## src/rtl/sdram_refresh_sched.sv

```systemverilog
// Refresh scheduler: interval ticks, pending-refresh tracking and a req/ack/busy refresh FSM.
// Optional macro REF_POSTPONE_EN: allow up to 7 postponed refreshes instead of a single pending flag.
module sdram_refresh_sched #(
  parameter int unsigned RF_CNT_SIZE  = 16,
  parameter int unsigned DUR_SIZE     = 4,
  parameter int unsigned URGENT_LEVEL = 4
) (
  input  logic                   clk0,
  input  logic                   reset,
  input  logic [RF_CNT_SIZE-1:0] refresh_count,
  input  logic [DUR_SIZE-1:0]    ref_dur,
  input  logic                   rf_restart,
  input  logic                   ref_ack,
  input  logic                   clr_overrun,
  output logic                   ref_req,
  output logic                   ref_busy,
  output logic                   ref_done,
  output logic [2:0]             ref_pending,
  output logic                   ref_urgent,
  output logic                   ref_overrun
);

`ifdef REF_POSTPONE_EN
  localparam logic [2:0]  PMAX    = 3'd7;
  localparam int unsigned URG_THR = URGENT_LEVEL;
`else
  localparam logic [2:0]  PMAX    = 3'd1;
  // A single pending flag is urgent as soon as it is set, whatever URGENT_LEVEL says.
  localparam int unsigned URG_THR = (URGENT_LEVEL > 0) ? 1 : 1;
`endif

  typedef enum logic [1:0] {IDLE, REQ, RUN} state_t;

  state_t                 state, state_nxt;
  logic [RF_CNT_SIZE-1:0] cnt, cnt_nxt;
  logic [DUR_SIZE-1:0]    dur_cnt, dur_nxt;
  logic [2:0]             pending, pending_nxt;
  logic                   overrun, overrun_nxt;
  logic                   done_q, done_nxt;
  logic                   tick, grant;

  // Interval counter; a restart wins over a tick in the same cycle.
  always_comb begin
    tick    = (refresh_count != '0) && !rf_restart &&
              (cnt >= (refresh_count - RF_CNT_SIZE'(1)));
    cnt_nxt = cnt + RF_CNT_SIZE'(1);
    if (rf_restart || tick || (refresh_count == '0))
      cnt_nxt = '0;
  end

  assign grant = (state == REQ) && ref_ack;

  always_comb begin
    pending_nxt = pending;
    overrun_nxt = overrun;
    if (clr_overrun)
      overrun_nxt = 1'b0;
    if (tick && !grant) begin
      if (pending == PMAX)
        overrun_nxt = 1'b1;
      else
        pending_nxt = pending + 3'd1;
    end else if (grant && !tick) begin
      pending_nxt = pending - 3'd1;
    end
  end

  always_comb begin
    state_nxt = state;
    dur_nxt   = dur_cnt;
    done_nxt  = 1'b0;
    case (state)
      IDLE: if (pending != '0) state_nxt = REQ;
      REQ: begin
        if (ref_ack) begin
          state_nxt = RUN;
          dur_nxt   = ref_dur;
        end
      end
      RUN: begin
        if (dur_cnt == '0) begin
          state_nxt = IDLE;
          done_nxt  = 1'b1;
        end else begin
          dur_nxt = dur_cnt - DUR_SIZE'(1);
        end
      end
      default: state_nxt = IDLE;
    endcase
  end

  always_ff @(posedge clk0 or negedge reset) begin
    if (!reset) begin
      state   <= IDLE;
      cnt     <= '0;
      dur_cnt <= '0;
      pending <= '0;
      overrun <= 1'b0;
      done_q  <= 1'b0;
    end else begin
      state   <= state_nxt;
      cnt     <= cnt_nxt;
      dur_cnt <= dur_nxt;
      pending <= pending_nxt;
      overrun <= overrun_nxt;
      done_q  <= done_nxt;
    end
  end

  assign ref_req     = (state == REQ);
  assign ref_busy    = (state == RUN);
  assign ref_done    = done_q;
  assign ref_pending = pending;
  assign ref_urgent  = (32'(pending) >= URG_THR);
  assign ref_overrun = overrun;

endmodule

```

## config.mk

```make
export PLATFORM = asap7
export DESIGN_NAME = sdram_refresh_sched
export DESIGN_NICKNAME = d
export VERILOG_FILES = /design/src/rtl/sdram_refresh_sched.sv
export SDC_FILE = /design/constraint.sdc
export NUM_CORES = 1
export LEC_CHECK = 0
export BUFFER_PORTS_ARGS = -buffer_cell BUFx4_ASAP7_75t_R
export CAP_MARGIN = 5
export CORE_ASPECT_RATIO = 0.75
export CORE_MARGIN = 1
export CORE_UTILIZATION = 40
export CORNER = BC
export DETAILED_ROUTE_END_ITERATION = 8
export PLACE_DENSITY = 0.71
export SETUP_SLACK_MARGIN = 20.0
export SLEW_MARGIN = 20
export SYNTH_ARGS = -nofsm -noshare
export SYNTH_HDL_FRONTEND = slang
export SYNTH_SLANG_ARGS = --single-unit
```

## constraint.sdc

```tcl
# times in ps, capacitances in fF
create_clock -name clk0 -period 845 [get_ports clk0]
set_clock_uncertainty 5 [all_clocks]
set_input_delay 42.25 -clock clk0 [delete_from_list [all_inputs] [get_ports clk0]]
set_output_delay 42.25 -clock clk0 [all_outputs]
set_load 2 [all_outputs]
```

Word level (Yosys, flattened, before mapping)

Cells that the tools add are included.

Bits of input ports: 25
Logic and storage cells: 57
Output and inout bits: 8
Bits in registers: 27

Add/subtract/negate cells: 5
Equality and inequality tests: 8
Reductions and logical operators: 20
Magnitude comparators: 2
Muxes and demuxes: 16

Operators with widths:

| kind                                                                                | number |
|---|---|
| 16-bit by 1-bit adder with 16-bit output, second input constant                     | 1 |
| 16-bit greater-or-equal comparator                                                  | 1 |
| 16-bit zero test                                                                    | 1 |
| 16-bit two-way mux                                                                  | 1 |
| 16-bit nonzero test                                                                 | 1 |
| 16-bit by 1-bit subtractor with 16-bit output, second input constant                | 1 |
| 3-bit two-way mux                                                                   | 3 |
| 4-bit two-way mux                                                                   | 2 |
| 2-bit != test, second input constant                                                | 4 |
| 4-bit case mux with 2 select lines                                                  | 1 |
| 2-bit two-way mux                                                                   | 3 |
| 2-bit case mux with 3 select lines                                                  | 1 |
| 3-bit AND reduction                                                                 | 2 |
| 1-bit logical AND                                                                   | 5 |
| 1-bit two-way mux                                                                   | 5 |
| 4-bit zero test                                                                     | 1 |
| 2-bit nonzero test                                                                  | 2 |
| 4-bit by 1-bit subtractor with 4-bit output, second input constant                  | 1 |
| 3-bit by 1-bit adder with 3-bit output, second input constant                       | 1 |
| 3-bit by 1-bit equality test with 1-bit output, second input constant               | 1 |
| 3-bit by 1-bit greater-or-equal comparator with 1-bit output, second input constant | 1 |
| 1-bit zero test                                                                     | 3 |
| 3-bit nonzero test                                                                  | 1 |
| 3-bit by 1-bit subtractor with 3-bit output, second input constant                  | 1 |
| 6 further kinds                                                                     | 7 |

Longest topological paths before layout

Gate-level depths: netlist (run 1).

Word-level depth: 7
Gate-level depth with buffers: 13
Depth with buffers taken out: 9

Least setup slack after synthesis (run 1)

No wires, ideal clock.

Kind: in2reg
From: input port refresh_count[0]
To: register pending[1] (netlist: ref_pending[1])
Stages: 12
Slack: 527.5 ps
Required time: 824.4 ps
Buffers on the path: 3
Arrival: 296.9 ps
Setup time: 15.6 ps
Cell sequence: BUFx3 OR4x1 BUFx6f BUFx3 OR5x1 OA21x2 AND2x2 OA221x2 OA221x2 AOI21x1 AO32x1 XNOR2x1

Word-level cells in the longest chain between the ends: 7
Elaborated cells on any way between the ends: 12
Those cells by class: add/sub (1); order compare (1); eq/ne (1); mux (1); reduce/logical (8)

Ends and longest elaborated chain:

| item                                                                                        | RTL line | RTL |
|---|---|---|
| start: declaration                                                                          | 10       | `input logic [RF_CNT_SIZE-1:0] refresh_count,` |
| 16-bit by 1-bit subtractor with 16-bit output / 16-bit nonzero test (equally long branches) | 45, 44   |  |
| 16-bit greater-or-equal comparator / 1-bit logical AND (equally long branches)              | 45, 44   |  |
| 1-bit logical AND (*)                                                                       | 44       | `tick = (refresh_count != '0) && !rf_restart &&` |
| 1-bit zero test                                                                             | 63       | `end else if (grant && !tick) begin` |
| 1-bit logical AND                                                                           | 63       |  |
| 2-bit nonzero test (no source line)                                                         | n/a      |  |
| 2-bit AND reduction (no source line)                                                        | n/a      |  |
| end signal: assignment                                                                      | 104      | `pending <= pending_nxt;` |
| end: declaration                                                                            | 37       | `logic [2:0] pending, pending_nxt;` |

Every way passes the cells marked *; elsewhere a longest branch is shown, timed or not.
A chain may end at the register's enable or synchronous reset.

Worst setup path in the final report (run 1)

From: input port refresh_count[2]
To: register pending[0] (netlist: ref_pending[0])

The elaborated chain is that of the path after synthesis.

==> impl_metrics.toml, run 1 <==
[outcome]
status = "finished, final reports clean"

[cells_and_area]
layoutNonFillerInstCount = 375
area_delta_synth_final_pct = 14.5
nets = 343
drive_above_1_share_pct = 36.6
num_antenna_cells = 0

[detailed_routing]
via_count = 2616
drc = 0
vias_per_cell = 6.98
dr.first_iter.drc_count = 80
wl_per_cell_um = 1.68
dr.pass1.iters = 4
ant_nets = 0
wirelength_um = 631

[global_routing]
grt_max_degree = 28
grt_pass1_vias = 2322
grt_pass1_wl_mm = 1.05
grt_overflow = 0
grt.total_usage_pct = 6.01

[clock_tree]
cts_tree = "done"
ctsResizeCount = 0
clock_latency_ps = 40
clk_path_buf_depth = 2
cts_sinks = 27
ctsHtreeMaxLevel = 1
hold_buffers = 0
cts_setup_buffers = 0
numCtsBuffers = 3
cts_root_buf = "BUFx4"
clk_pin_slew_ps = 20

[placed_design]
gp_congestion = 0.529
place_inst = 371
dp_hpwl_um = 499
io_buffers = 32

[die]
core-area_um2 = 84.6
num_io_pins = 33
num_rows = 29
die_h_um = 10.1
start_util_pct = 41.6
dieArea_um2 = 130
fp.dieW_um = 12.8

[timing]
tightest_slew_ps = 117
slew_violations = 0
finalSetupTns_ps = 0
max_freq_ghz = 2.81
hold_viol_final = 0
finalCriticalPeriod_ps = 356
finalCritPeriodShare_pct = 42.1
slew_headroom_pct = 63.5
rsz0062_at_grt = "false"
worst_hold_slack_ps = 3.01
setup_viol = 0

[synthesis]
synthDistinctLibCells = 41
synthTopCellsByArea = "DFFASRHQNx1 (29%), OR3x1 (7.0%), XNOR2x2 (5.0%)"
netlist_instances = 271
ys.flop_type = "DFFASRHQNx1"
synth_top_cell_by_area = "DFFASRHQNx1"
ys_ff_latch = 27
synth-async-reset-ratio_pct = 100
synthSimpleGateAreaFrac_pct = 32.5
synthXorXnorAreaFrac_pct = 7.83
yosysWarnings = 1
synth_top_area_share_pct = 29.1
ys_seq_area_share_pct = 29.1
avgSynthCellArea_um2 = 0.130
synth_comb_area_leader = "simple AND/OR/NAND/NOR gates"
ys_top_cells_by_count = "INVx1 (28), OR3x1 (28), DFFASRHQNx1 (27), NAND2x1 (17)"
synth_compound_area_share_pct = 23.1
synthAdderAreaFrac_pct = 0
synthesis.area_um2 = 35.2

[worst_setup_path]
cp-start-kind = "input pin"
cp.required_ps = 868
end_kind = "register"
crit_fanout = 20
path_class = "input pin to register"
arrival_ps = 379

[power_and_ir_drop]
peakVddDrop_mv = 1.00
swShare_pct = 38.9
p_comb_share_pct = 46.7
p_int_mw = 0.0976
powerDensity_nw_per_um2 = 3960
pwr-share-clk_pct = 15.0
netSwitchingPower_mw = 0.0621
p_seq_share_pct = 38.3
p_total_mw = 0.160
leakage_nw = 21.8

[flow_run]
drv_cap = 0

[hold_path]
hold_class = "input pin to asynchronous set/reset pin"
-- power groups by stage --
stage / clock network (mW) / registers, mW / logic [mW]
after floorplan: 0 / 0.0605 / 0.0562
after global placement: 0 / 0.0621 / 0.0738
after detailed placement: 0 / 0.0620 / 0.0746
after CTS: 0.0249 / 0.0610 / 0.0747
after global routing: 0.0259 / 0.0619 / 0.0778
final: 0.0240 / 0.0611 / 0.0746
-- path summary, 6_finish.rpt --
path | startpoint | endpoint | slack [ps] | cells past startpoint
worst max-delay path | refresh_count[2] | ref_pending[0]$_DFFE_PN0P_ | 489 | 10
worst min-delay path | reset | dur_cnt[0]$_DFFE_PN0P_ | 3 | 1
worst max register to register | cnt[0]$_DFF_PN0_ | cnt[14]$_DFF_PN0_ | 514 | 9
worst min register to register | ref_overrun$_DFF_PN0_ | ref_overrun$_DFF_PN0_ | 34 | 1
max in group asynchronous | reset | cnt[6]$_DFF_PN0_ | 819 | 1
min in group clk0 | clr_overrun | ref_overrun$_DFF_PN0_ | 3 | 2
-- registers in the layout (all words and copies together), names as in the netlist --
register / flops
cnt: 16
dur_cnt: 4
ref_done: 1
ref_overrun: 1
ref_pending: 3
state: 2
-- cell usage in the layout (no fill, tap or decap), types with 10 or more instances in the layout --
cell / n
AND2x2: 10
AND3x1: 12
BUFx4: 35
DFFASRHQNx1: 27
INVx1: 28
NAND2x1: 17
NOR2x1: 10
OA211x2: 12
OR2x2: 11
OR3x1: 28
OR4x1: 11
TIEHIx1: 27
XNOR2x2: 11
-- through the flow --
stage / utilization, % / setup slack (ps) / instance area [µm²]
floorplan: - / 528 / 36.3
global placement: 47.2 / 457 / 39.9
detailed placement: 47.2 / 454 / 39.9
CTS: 47.7 / 496 / 40.3
global route: 47.7 / 484 / 40.3
finish: 47.7 / 489 / 40.3
-- critical path, stage by stage --
cell and delay, ps:
BUFx4 20, OR4x1 65, OR3x1 62, OR3x1 29, AO22x1 20, OR5x1 34
OA221x2 34, OA21x2 21, AO21x1 17, XNOR2x2 20
-- routing by layer --
metal / global-route usage (%) / vias up / routed length, µm
M1: - / 1028 / -
M2: 16.0 / 1432 / 285
M3: 10.8 / 135 / 282
M4: 1.08 / 21 / 44
M5: 1.38 / 0 / 18
M6: 0 / 0 / 0
M7: 0 / - / 0
-- area by class of cell --
class / instances / area [µm²]
tie: 27 / 1.18
fill: 458 / 44.3
inverter: 28 / 1.22
clock buffer: 4 / 0.379
sequential: 27 / 10.2
timing repair buffer: 32 / 3.27
tap: 58 / 1.69
multi-input combinational: 199 / 22.3
-- kinds of logic (layout without fill, tap and decap cells) --
logic type      count (synthesis)  count (layout)
buf+inv                        44              64
xor+xnor                       17              17
flops                          27              27
other cells                     1              27
compound gates                 61              61
simple gates                  121             121
Power figures use the tool's default switching activity.
==> run 2: changes to the inputs <==
--- a/config.mk
+++ b/config.mk
@@ -12,7 +12,7 @@
 export CORE_UTILIZATION = 40
 export CORNER = BC
 export DETAILED_ROUTE_END_ITERATION = 8
-export PLACE_DENSITY = 0.71
+export PLACE_DENSITY = 0.73
 export SETUP_SLACK_MARGIN = 20.0
 export SLEW_MARGIN = 20
 export SYNTH_ARGS = -nofsm -noshare
==> constraint.sdc (replaced) <==
# times in ps, capacitances in fF
create_clock -name clk0 -period 310 [get_ports clk0]
set_clock_uncertainty 5 [all_clocks]
set_input_delay 15.5 -clock clk0 [delete_from_list [all_inputs] [get_ports clk0]]
set_output_delay 15.5 -clock clk0 [all_outputs]
set_load 2 [all_outputs]
==> impl_metrics.toml, run 2 (same netlist as run 1, synthesis figures left out) <==
[outcome]
status = "finished, final reports clean"

[timing]
finalCriticalPeriod_ps = 299
max_freq_ghz = 3.34
tightest_slew_ps = 91.2
finalCritPeriodShare_pct = 96.5
hold_viol_final = 0
rsz0062_at_grt = "true"
setup_viol = 0
slew_violations = 0
finalSetupTns_ps = 0
slew_headroom_pct = 71.5

[placed_design]
place_area_um2 = 41.7
io_buffers = 32
dp_hpwl_um = 551
gp_congestion = 0.544

[global_routing]
grtUsagem4_pct = 0.954
grt_overflow = 0
grt.total_usage_pct = 6.49
grt_pass1_vias = 2502
grt_util_m3_pct = 11.5
grt_busiest_layer = "M2"
grt_pass1_wl_mm = 1.13
grt_max_degree = 28
grtUsagem2_pct = 17.5

[worst_setup_path]
end_kind = "register"
crit_buf_inv = 0
ff2ff_setup_slack_ps = 11
cp_slowest_stage_delay_ps = 56
crit_fanout = 6
timing.critical_path.max_delay_family = "compound AO/OA/AOI/OAI gates"
cp_cell_sequence = "OR4x1 > OA211x2 > OR4x1 > OA211x2 > OR5x1 > OA221x2 > OA21x2 > AO21x1 > XNOR2x2"
arrival_ps = 321
cp-start-kind = "register"
path_class = "register to register"
cp.required_ps = 332
cp_slowest_cell = "DFFASRHQNx1"

[clock_tree]
clk_path_buf_depth = 2
cts_tree = "done"
clk_pin_slew_ps = 22
cts_root_buf = "BUFx4"
cts_sinks = 27
clock_latency_ps = 41
ctsHtreeMaxLevel = 1
numCtsBuffers = 3

[detailed_routing]
drc = 0
wl_per_cell_um = 1.70
vias_per_cell = 6.92
via_count = 2809
dr.pass1.iters = 3
dr.first_iter.drc_count = 101
ant_nets = 0
wirelength_um = 690

[flow_run]
drv_cap = 0

[cells_and_area]
multiInputGateArea_um2 = 22.3
utilization_pct = 51.0
area_delta_synth_final_pct = 22.5
final_cell_area_um2 = 43.1
fillers = 444
register_area_um2 = 10.2
top_register = "cnt"
drive_above_1_share_pct = 42.5
final_cell_mix = "BUFx4 (35), INVx1 (28), OR3x1 (27), DFFASRHQNx1 (27), TIEHIx1 (27)"
final_common_cell = "BUFx4"
num_antenna_cells = 0
nets = 374
largest_reg_flops = 16

[power_and_ir_drop]
p_total_mw = 0.462
powerDensity_nw_per_um2 = 10700
leakage_nw = 25.6
peakVddDrop_mv = 4.09

[die]
num_io_pins = 33
die_h_um = 10.1
core-area_um2 = 84.6
start_util_pct = 41.6
dieArea_um2 = 130
fp.dieW_um = 12.8
num_rows = 29

[hold_path]
hold_class = "input pin to register"
-- run 2: changes by cell type in the layout (fill, tap and decap cells not counted) --
cell,delta
BUFx6f,+1
BUFx3,+23
OR3x1,-1
BUFx2,+6
OR3x2,+1
BUFx12,+1
-- run 2: path summary, 6_finish.rpt --
| path | cells after the start | end | from |
|---|---|---|---|
| hold / removal | 3 | state[0]$_DFFE_PN0P_ | ref_ack |
| hold reg to reg | 1 | ref_overrun$_DFF_PN0_ | ref_overrun$_DFF_PN0_ |
| setup reg to reg | 9 | ref_pending[0]$_DFFE_PN0P_ | cnt[6]$_DFF_PN0_ |
| min in group asynchronous | 3 | dur_cnt[0]$_DFFE_PN0P_ | reset |
| max in group asynchronous | 3 | ref_pending[0]$_DFFE_PN0P_ | reset |
| setup / recovery | 9 | ref_pending[0]$_DFFE_PN0P_ | cnt[6]$_DFF_PN0_ |
-- run 2: layout make-up --
type                    count  share of cell area (%)
multi-input cells         199                    51.8
flip-flops and latches     27                    23.7
repair buffers             63                    13.8
well taps                  58                    3.92
inverters                  28                    2.84
tie cells                  27                    2.74
clock buffers               4                    1.25
-- run 2: power by group --
| group | internal (mW) | switching, mW |
|---|---|---|
| Sequential | 0.129 | 0.0375 |
| Combinational | 0.114 | 0.0973 |
| Clock | 0.0451 | 0.0388 |
| Total | 0.289 | 0.174 |
-- run 2: metrics by stage --
| stage | instances | hold WS (ps) | setup slack, ps |
|---|---|---|---|
| final | 406 | 2.47 | 10.9 |
| after global routing | 406 | 0.791 | 6.38 |
| after CTS | 404 | 0.0626 | 10.6 |
| after detailed placement | 391 | 20.2 | 0.626 |
| after global placement | 391 | 20.5 | 5.78 |
| after floorplan | 297 | -6.40 | 0.0505 |
-- run 2: per-layer routing --
layer  routed length, µm  vias up
M7                     0        -
M6                     0        0
M5                    18        0
M4                    55       22
M3                   312      154
M2                   303     1543
M1                     -     1090
-- run 2: timing repair --
item / 4_1_cts / 5_1_grt
setup buffers: 3 / 1
hold buffers: 6 / 1
gates resized for setup: 1 / 0
endpoints found under the hold margin: 29 / 1
pin swaps: 7 / 5
endpoints found under the setup margin: 19 / 19
cloned: 0 / 0
-- run 2: tightest hold or removal path: cells and delay by family --
kind,cells,cell delay (ps)
AND/OR/NAND/NOR,1,6
buffers and inverters,1,16
AO/OA/AOI/OAI,1,23
==> run 3: changes to the inputs <==
--- a/config.mk
+++ b/config.mk
@@ -13,7 +13,7 @@
 export CORNER = BC
 export DETAILED_ROUTE_END_ITERATION = 8
 export PLACE_DENSITY = 0.73
-export SETUP_SLACK_MARGIN = 20.0
+export SETUP_SLACK_MARGIN = 10.0
 export SLEW_MARGIN = 20
 export SYNTH_ARGS = -nofsm -noshare
 export SYNTH_HDL_FRONTEND = slang
==> impl_metrics.toml, run 3 (same netlist as run 1, synthesis figures left out) <==
[worst_setup_path]
ff2ff_setup_slack_ps = 7
crit_buf_inv = 0
path_class = "register to register"
end_kind = "register"
timing.critical_path.max_delay_family = "compound AO/OA/AOI/OAI gates"
reg2reg_from = "cnt[6]$_DFF_PN0_"
cp.required_ps = 334
r2r_end = "ref_pending[0]$_DFFE_PN0P_"
cp_slowest_stage_delay_ps = 57
cp_cell_sequence = "OR4x1 > OA211x2 > OR4x1 > OA211x2 > OR5x1 > OA221x2 > OA21x2 > AO21x1 > XNOR2x2"
crit_fanout = 6
cp-start-kind = "register"
cp_slowest_cell = "DFFASRHQNx1"
arrival_ps = 326
ff2ff_path_depth = 9

[cells_and_area]
final_cell_mix = "BUFx4 (35), INVx1 (28), OR3x1 (28)"
largest_reg_flops = 16
area_delta_synth_final_pct = 22.0
final_common_cell = "BUFx4"
nets = 372
utilization_pct = 50.8
top_register = "cnt"
drive_above_1_share_pct = 41.9
num_antenna_cells = 0

[power_and_ir_drop]
leakage_nw = 25.2
p_total_mw = 0.461
peakVddDrop_mv = 3.86
powerDensity_nw_per_um2 = 10700

[global_routing]
grt_overflow = 0
grt_pass1_wl_mm = 1.10
grt.total_usage_pct = 6.29
grt_max_degree = 28
grt_pass1_vias = 2473

[clock_tree]
clk_path_buf_depth = 2
cts_root_buf = "BUFx4"
numCtsBuffers = 3
ctsHtreeMaxLevel = 1
cts_sinks = 27
clk_pin_slew_ps = 20
clock_latency_ps = 40
cts_tree = "done"

[timing]
setup_viol = 0
tightest_slew_ps = 90.0
hold_viol_final = 0
max_freq_ghz = 3.30
slew_violations = 0
worst_hold_slack_ps = 0.889
slew_headroom_pct = 71.9
setup_ws_ps = 7.13
rsz0062_at_grt = "true"
finalCritPeriodShare_pct = 97.7
finalCriticalPeriod_ps = 303

[placed_design]
dpl_worst_slack_ps = -0.861
dp_hpwl_um = 522
io_buffers = 32
gp_congestion = 0.530

[die]
num_io_pins = 33
die_h_um = 10.1
core-area_um2 = 84.6
num_rows = 29
fp.dieW_um = 12.8
start_util_pct = 41.6
dieArea_um2 = 130

[hold_path]
hold_class = "input pin to register"
hold_end = "state[0]$_DFFE_PN0P_"
min_path_cells = 3
min_from = "ref_ack"

[outcome]
status = "finished, final reports clean"

[detailed_routing]
wl_m4_um = 51
vias_per_cell = 6.95
wirelength_um = 662
wl_per_cell_um = 1.64
ant_nets = 0
route.m3.wl_um = 293
via_count = 2808
dr.pass1.iters = 4
m2Wirelength_um = 297
dr.first_iter.drc_count = 61
drc = 0

[flow_run]
drv_cap = 0
==> run 3: how the worst max path moves through the flow <==
stage	startpoint	endpoint	slack [ps]	cells past startpoint
2_1_floorplan	cnt[0]$_DFF_PN0_	cnt[14]$_DFF_PN0_	0.05	9
3_3_place_gp	refresh_count[1]	ref_pending[1]$_DFFE_PN0P_	0.4	11
3_5_place_dp	refresh_count[1]	ref_pending[1]$_DFFE_PN0P_	-0.9	11
4_1_cts	cnt[6]$_DFF_PN0_	ref_pending[0]$_DFFE_PN0P_	9	9
5_1_grt	cnt[6]$_DFF_PN0_	ref_pending[0]$_DFFE_PN0P_	2	9
6_report	cnt[6]$_DFF_PN0_	ref_pending[0]$_DFFE_PN0P_	7	9
==> run 3: timing repair <==
item,4_1_cts,5_1_grt
gates resized for setup,0,1
pin swaps,8,3
hold buffers,7,0
setup buffers,2,0
endpoints found under the setup margin,19,20
endpoints found under the hold margin,30,0
==> run 3: metal layers <==
layer	global-route usage, %	vias up	part of all wire [%]
M7	0	-	0
M6	0	0	0
M5	1.71	0	2.9
M4	0.800	22	7.7
M3	11.4	164	44
M2	16.7	1536	45
M1	-	1086	-
==> run 3: tightest hold or removal path: stages <==
cell and delay [ps]:
BUFx4 16, NAND2x1 6, OA211x2 23
==> run 3: through the flow <==
| stage | setup TNS (ps) | cell area (µm²) | instances |
|---|---|---|---|
| 6_report | 0 | 43.0 | 404 |
| 5_1_grt | 0 | 43.0 | 404 |
| 4_1_cts | 0 | 43.0 | 404 |
| 3_5_place_dp | -2.40 | 41.7 | 391 |
| 3_3_place_gp | 0 | 41.7 | 391 |
| 2_1_floorplan | 0 | 36.3 | 297 |
==> run 3: power breakdown <==
part | switching [mW] | internal, mW
clock network | 0.0391 | 0.0451
registers | 0.0361 | 0.129
logic | 0.0973 | 0.114
==> run 3: final cells by class <==
cell class              count  area, µm²
clock buffers               4      0.539
fillers                   433       41.6
inverters                  28       1.22
multi-input cells         199       22.3
flip-flops and latches     27       10.2
well taps                  58       1.69
tie cells                  27       1.18
repair buffers             61       5.77
